<file path="config.mk">
export PLATFORM = asap7
export DESIGN_NAME = capture_readout
export DESIGN_NICKNAME = d
export VERILOG_FILES = /design/src/rtl/capture_readout_pkg.sv /design/src/rtl/capture_readout.sv
export SDC_FILE = /design/constraint.sdc
export NUM_CORES = 1
export LEC_CHECK = 0
export BUFFER_PORTS_ARGS = -buffer_cell BUFx3_ASAP7_75t_R
export CORE_MARGIN = 1
export CORE_UTILIZATION = 30
export CORNER = BC
export CTS_BUF_LIST = BUFx8_ASAP7_75t_R
export CTS_CLUSTER_DIAMETER = 20
export DETAILED_ROUTE_END_ITERATION = 10
export HOLD_SLACK_MARGIN = 10.0
export SLEW_MARGIN = 15
export SYNTH_ARGS = -nofsm -noshare
export SYNTH_HDL_FRONTEND = slang
export SYNTH_SLANG_ARGS = --single-unit
</file>
<file path="constraint.sdc">
# times in ps, capacitances in fF
create_clock -name clk -period 200 [get_ports clk]
set_input_delay 40 -clock clk [delete_from_list [all_inputs] [get_ports clk]]
set_output_delay 40 -clock clk [all_outputs]
set_load 0.5 [all_outputs]
</file>
<file path="src/rtl/capture_readout_pkg.sv">
// rtl/capture_readout_pkg.sv - shared sizes and state encoding for the sample-memory readout
package capture_readout_pkg;

  localparam int CR_ADDR_WIDTH  = 10;
  localparam int CR_DATA_WIDTH  = 8;
  localparam int CR_MEMORY_SIZE = 1024;

  typedef enum logic [2:0] {
    ST_IDLE    = 3'd0,
    ST_READ    = 3'd1,
    ST_CAPTURE = 3'd2,
    ST_SEND    = 3'd3,
    ST_DONE    = 3'd4
  } cr_state_e;

endpackage

</file>
<file path="src/rtl/capture_readout.sv">
// rtl/capture_readout.sv - walks the circular sample buffer and streams each word to the host
module capture_readout
  import capture_readout_pkg::*;
#(
  parameter int ADDR_WIDTH  = CR_ADDR_WIDTH,
  parameter int DATA_WIDTH  = CR_DATA_WIDTH,
  parameter int MEMORY_SIZE = CR_MEMORY_SIZE
) (
  input  logic                  clk,
  input  logic                  reset,
  input  logic                  start,
  input  logic [ADDR_WIDTH-1:0] start_addr,
  input  logic [ADDR_WIDTH:0]   num_samples,
  input  logic                  abort,
  output logic [ADDR_WIDTH-1:0] raddr,
  input  logic [DATA_WIDTH-1:0] data_read,
  output logic [DATA_WIDTH-1:0] out_data,
  output logic                  out_valid,
  input  logic                  out_ready,
  output logic                  busy,
  output logic                  done
);

  localparam logic [ADDR_WIDTH:0]   MEM_WORDS = (ADDR_WIDTH+1)'(MEMORY_SIZE);
  localparam logic [ADDR_WIDTH:0]   ONE_LEFT  = (ADDR_WIDTH+1)'(1);
  localparam logic [ADDR_WIDTH-1:0] LAST_ADDR = ADDR_WIDTH'(MEMORY_SIZE - 1);
  localparam logic [ADDR_WIDTH-1:0] ADDR_ONE  = ADDR_WIDTH'(1);

  cr_state_e             state;
  logic [ADDR_WIDTH-1:0] ptr;
  logic [ADDR_WIDTH:0]   remaining;
  logic [ADDR_WIDTH:0]   req_count;
  logic [ADDR_WIDTH-1:0] ptr_next;

  assign req_count = (num_samples > MEM_WORDS) ? MEM_WORDS : num_samples;
  // explicit wrap so non-power-of-two memories stay inside the buffer
  assign ptr_next  = (ptr == LAST_ADDR) ? '0 : ptr + ADDR_ONE;
  assign raddr     = ptr;
  assign busy      = (state != ST_IDLE);

  always_ff @(posedge clk or negedge reset) begin
    if (!reset) begin
      state     <= ST_IDLE;
      ptr       <= '0;
      remaining <= '0;
      out_data  <= '0;
      out_valid <= 1'b0;
      done      <= 1'b0;
    end else begin
      done <= 1'b0;
      if (abort && state != ST_IDLE) begin
        // abort beats the valid/ready hold and any pending done
        state     <= ST_IDLE;
        out_valid <= 1'b0;
      end else begin
        unique case (state)
          ST_IDLE: begin
            if (start && !abort) begin
              ptr       <= start_addr;
              remaining <= req_count;
              if (req_count == '0) begin
                state <= ST_DONE;
                done  <= 1'b1;
              end else begin
                state <= ST_READ;
              end
            end
          end
          ST_READ: state <= ST_CAPTURE;
          ST_CAPTURE: begin
            // data_read keeps re-registering, so the word must be held here
            out_data  <= data_read;
            out_valid <= 1'b1;
            state     <= ST_SEND;
          end
          ST_SEND: begin
            if (out_ready) begin
              out_valid <= 1'b0;
              remaining <= remaining - ONE_LEFT;
              ptr       <= ptr_next;
              if (remaining == ONE_LEFT) begin
                state <= ST_DONE;
                done  <= 1'b1;
              end else begin
                state <= ST_READ;
              end
            end
          end
          ST_DONE: state <= ST_IDLE;
          default: begin
            state     <= ST_IDLE;
            out_valid <= 1'b0;
          end
        endcase
      end
    end
  end

endmodule

</file>
# After elaboration in Yosys (flattened, before gate mapping)
# Index checks and enable logic that the tools add are counted.
[classes]
n_reduce_logical = 12
bitwise = 1
eq_ne = 11
n_lt_le_gt_ge = 1
add_sub_neg = 2
n_mux = 23
[op_table]
columns = ["operator", "n"]
rows = [
  ["11-bit 2-to-1 mux", 3],
  ["10-bit 2-to-1 mux", 3],
  ["11-bit case mux with 2 select lines", 1],
  ["10-bit case mux with 2 select lines", 1],
  ["3-bit 2-to-1 mux", 5],
  ["3-bit case mux with 4 select lines", 1],
  ["11-bit by 1-bit == test with 1-bit output, second input constant", 1],
  ["11-bit > comparator, second input constant", 1],
  ["11-bit logical NOT", 1],
  ["11-bit by 1-bit subtractor with 11-bit output, second input constant", 1],
  ["10-bit by 1-bit adder with 10-bit output, second input constant", 1],
  ["10-bit == test, second input constant", 1],
  ["1-bit 2-to-1 mux", 7],
  ["3-bit by 2-bit == test with 1-bit output, second input constant", 2],
  ["3-bit inequality test, second input constant", 2],
  ["2-bit AND reduction", 3],
  ["2-bit inequality test, second input constant", 2],
  ["4-bit AND reduction", 1],
  ["3-bit by 1-bit == test with 1-bit output, second input constant", 1],
  ["3-bit == test, second input constant", 1],
  ["3-bit logical NOT", 1],
  ["1-bit case mux with 3 select lines", 1],
  ["3-bit nonzero test", 1],
  ["3-bit OR reduction", 1],
  ["other kinds (6)", 7],
]
[totals]
wordCells = 56
out_inout_bits = 21
regBits = 34
inputBits = 34

# Longest topological paths before layout
[logic_depth]
word_depth = 7
mapped_depth = 7
depth_no_buf = 4

# Worst setup path before layout
# OpenSTA, ideal clock, no wires.
[synth_timing]
path_type = "register to register"
start = "register state[1]"
end = "register ptr[8], in the netlist raddr[8]"
setup_slack_ps = 31.5
path_stages_with_launch = 7
synth_period_minus_slack_ps = 168.5
required_time_ps = 184.2
n_path_buf = 2
setup_time_ps = 15.8
arrival_ps = 152.7
path_cell_list = "DFFASRHQNx1 > BUFx6f > NOR2x2 > NAND2x1 > BUFx2 > OA211x2 > OAI22x1"
[synth_via]
elab_chain_cells = 4
elab_cells_between_ends = 10
classes_between = "eq/ne (3); mux (1); bitwise (1); reduce/logical (5)"
[synth_rtl]
columns = ["element", "line_no", "text"]
rows = [
  ["start: declaration", "capture_readout.sv:29", "cr_state_e state;"],
  ["start signal: assignment", "capture_readout.sv:43", "state <= ST_IDLE;"],
  ["start signal: assignment", "capture_readout.sv:53", "state <= ST_IDLE;"],
  ["start signal: assignment", "capture_readout.sv:62", "state <= ST_DONE;"],
  ["parallel branches: the longest is 4 deep, another holds 4-bit AND reduction", "--", ""],
  ["end signal: assignment", "capture_readout.sv:59", "ptr <= start_addr;"],
  ["end signal: assignment", "capture_readout.sv:80", "ptr <= ptr_next;"],
  ["end: declaration", "capture_readout.sv:30", "logic [ADDR_WIDTH-1:0] ptr;"],
]
# Several ways; the timed one is not identified.
# A chain may end at the register's enable or synchronous reset.

# Worst setup path in the final report
[layout_timing]
start = "register state[1]"
end = "output busy"
[layout_via]
elab_chain_cells = 1
[layout_rtl]
columns = ["element", "line_no", "text"]
rows = [
  ["3-bit nonzero test", "capture_readout.sv:39", "assign busy = (state != ST_IDLE);"],
  ["end: declaration", "capture_readout.sv:20", "output logic busy,"],
]
# No other way between the ends.

==> impl_metrics.yaml <==
outcome:
  outcome: "finished clean"
layout:
  utilization: 0.396
  drive_above_1_share: 0.388
  area_growth_syn_to_layout_pct: 27.7
  layout_common_cells: "BUFx3, DFFASRHQNx1, TIEHIx1, INVx1, OA211x2"
  n_antenna_cell: 0
  final_common_cell: "BUFx3"
  nets: 369
  stdcell_count: 411
timing:
  skew_ps: 2.00
  finalHoldViolations: 0
  setup_viol: 0
  period_needed_ps: 192
  final.setup.tns_ps: 0
  slew_headroom: 0.720
  rsz0062_at_grt: "no"
  fin_crit_sh: 0.959
  maxSlewViolCount: 0
  fmax_mhz: 5210
  worst_pin_slew_ps: 89.7
yosys:
  synth_ff_type: "DFFASRHQNx1"
  netlist_area_um2: 33.4
  async_flop_share: 1.00
  seq_area_frac_synth: 0.386
  synthAdderAreaFrac: 0
  yosys.area_share.simple: 0.204
  synth_top_cell_by_area: "DFFASRHQNx1"
  synth_cells: 239
  synth_area_leaders: "DFFASRHQNx1, OA211x2, OAI22x1"
  ys_ff_latch: 34
  yosysUniqueCellTypes: 33
  synth-compound-area-share: 0.315
  synth_warnings: 1
  synth_top_area_share: 0.386
  synth_xor_area_frac: 0
  avgSynthCellArea_um2: 0.140
  synth_comb_area_leader: "compound AO/OA/AOI/OAI gates"
worst_setup_path:
  regToRegSetupSlack_ps: 9
  reg2reg_to: "remaining[0]"
  cp-start-kind: "flip-flop"
  cp.required_ps: 160
  path_max_fanout: 7
  cp.arrival_ps: 152
  crit_type: "flip-flop to primary output"
  reg2reg_from: "state[0]"
  end_kind: "primary output"
  rr_worst_depth: 7
placed_design:
  port_buffers: 54
  gp_congestion: 0.547
  dp_cells: 400
  dpl.hpwl_um: 589
clocking:
  numClockSinks: 34
  hold_buffers: 0
  insertion_delay_ps: 36
  cts_buffer_depth: 2
  cts_tree: "done"
  numCtsBuffers: 5
  cts_root_buf: "BUFx8"
  clk_pin_slew_worst_paths_ps: 11
  h-tree-depth: 2
routing:
  ant_nets: 0
  via_count: 2778
  drt-vias-per-instance: 6.76
  drt-pass1-iter-count: 4
  m2_length_um: 346
  detail_route.wl_per_cell_um: 1.95
  drtIter0Drc: 75
  wl_m3_um: 349
  drt_wl_total_um: 802
  m4_length_um: 78
  route.detailed.drc: 0
global_route:
  grt_first_pass_wirelength_um: 1290
  grt_max_degree: 35
  grtUsageTotal: 0.0618
  overflow: 0
  grt_pass1_vias: 2634
die:
  die_w_um: 12.5
  die_h_um: 12.5
  initial_core_util: 0.311
  ioPinCount: 55
  die_area_um2: 157
  num_rows: 38
  coreArea_um2: 107
worst_hold_path:
  hp-class: "input pin to async pin"
flow_run:
  max_cap_viol_count: 0
power:
  powerDensity_mw_per_mm2: 27200
  ir_drop_v: 0.00766
  p_leak_uw: 0.0215
critical path, cell delays in order (launching register included):
cell and delay (ps):
DFFASRHQNx1 49, BUFx3 23, NAND2x1 13, OR2x2 18, BUFx3 13
registers in the layout, summed over array words and instances, names as in the netlist:
register	flops
remaining	11
raddr	10
out_data	8
state	3
done	1
out_valid	1
area by class of cell:
class	instances	area [um2]
fill	528	64.9
multi-input combinational	157	17.3
sequential	34	12.9
timing repair buffer	72	6.36
tap	76	2.22
tie	34	1.49
inverter	31	1.37
clock buffer	5	0.875
clock inverter	2	0.0875
how the worst max path moves through the flow:
stage / start / end / slack (ps) / cells past startpoint
2_1_floorplan: state[1] / raddr[8] / 31 / 6
4_1_cts: state[1] / busy / 1 / 4
5_1_grt: state[1] / busy / 4 / 4
6_report: state[1] / busy / 8 / 4
3_5_place_dp: state[1] / remaining[0] / 17 / 4
3_3_place_gp: state[2] / raddr[9] / 20 / 5
cells in the mapped netlist (2+ instances only):
cell	number
BUFx2	7
OR4x1	8
AND2x2	7
AO32x1	6
AOI22x1	6
OR2x2	4
NAND2x1	4
AO21x1	18
AOI21x1	5
BUFx3	3
OA211x2	24
AOI211x1	3
AND3x1	10
DFFASRHQNx1	34
OR3x1	5
AND4x1	10
NOR2x1	13
OR5x1	2
OA21x2	6
OA22x2	6
INVx1	31
OAI22x1	12
BUFx6f	5
kinds of logic (layout without fill, tap and decap cells):
group / count (synthesis) / count (layout)
simple gates: 70 / 70
flops: 34 / 34
buf+inv: 47 / 110
compound gates: 87 / 87
other cells: 1 / 34
per-stage QoR:
step                      total power, uW  instance area [um2]  setup WS, ps  hold WS, ps
after CTS                            1160                 42.3          1.01         15.0
final                                1160                 42.6          8.18         13.3
after global routing                 1210                 42.6          4.18         13.5
after detailed placement              957                 41.3          17.4         37.9
after floorplan                       796                 34.8          31.5         23.1
after global placement                955                 41.3          20.4         38.1
routing by layer:
layer	up-vias	part of all wire	track usage
M4	34	0.097	0.0221
M6	0	0	0
M5	0	0.032	0.0151
M2	1510	0.43	0.155
M1	1041	-	-
M7	-	0	0
M3	193	0.44	0.111
power breakdown:
group | internal, uW | switching, uW
Clock | 115 | 87.5
Combinational | 280 | 226
Sequential | 360 | 92.9
timing repair:
| action | in CTS | in global routing |
|---|---|---|
| setup buffers | 0 | 4 |
| setup endpoints to repair | 1 | 1 |
| gates resized for setup | 1 | 0 |
Power figures use the tool's default switching activity.
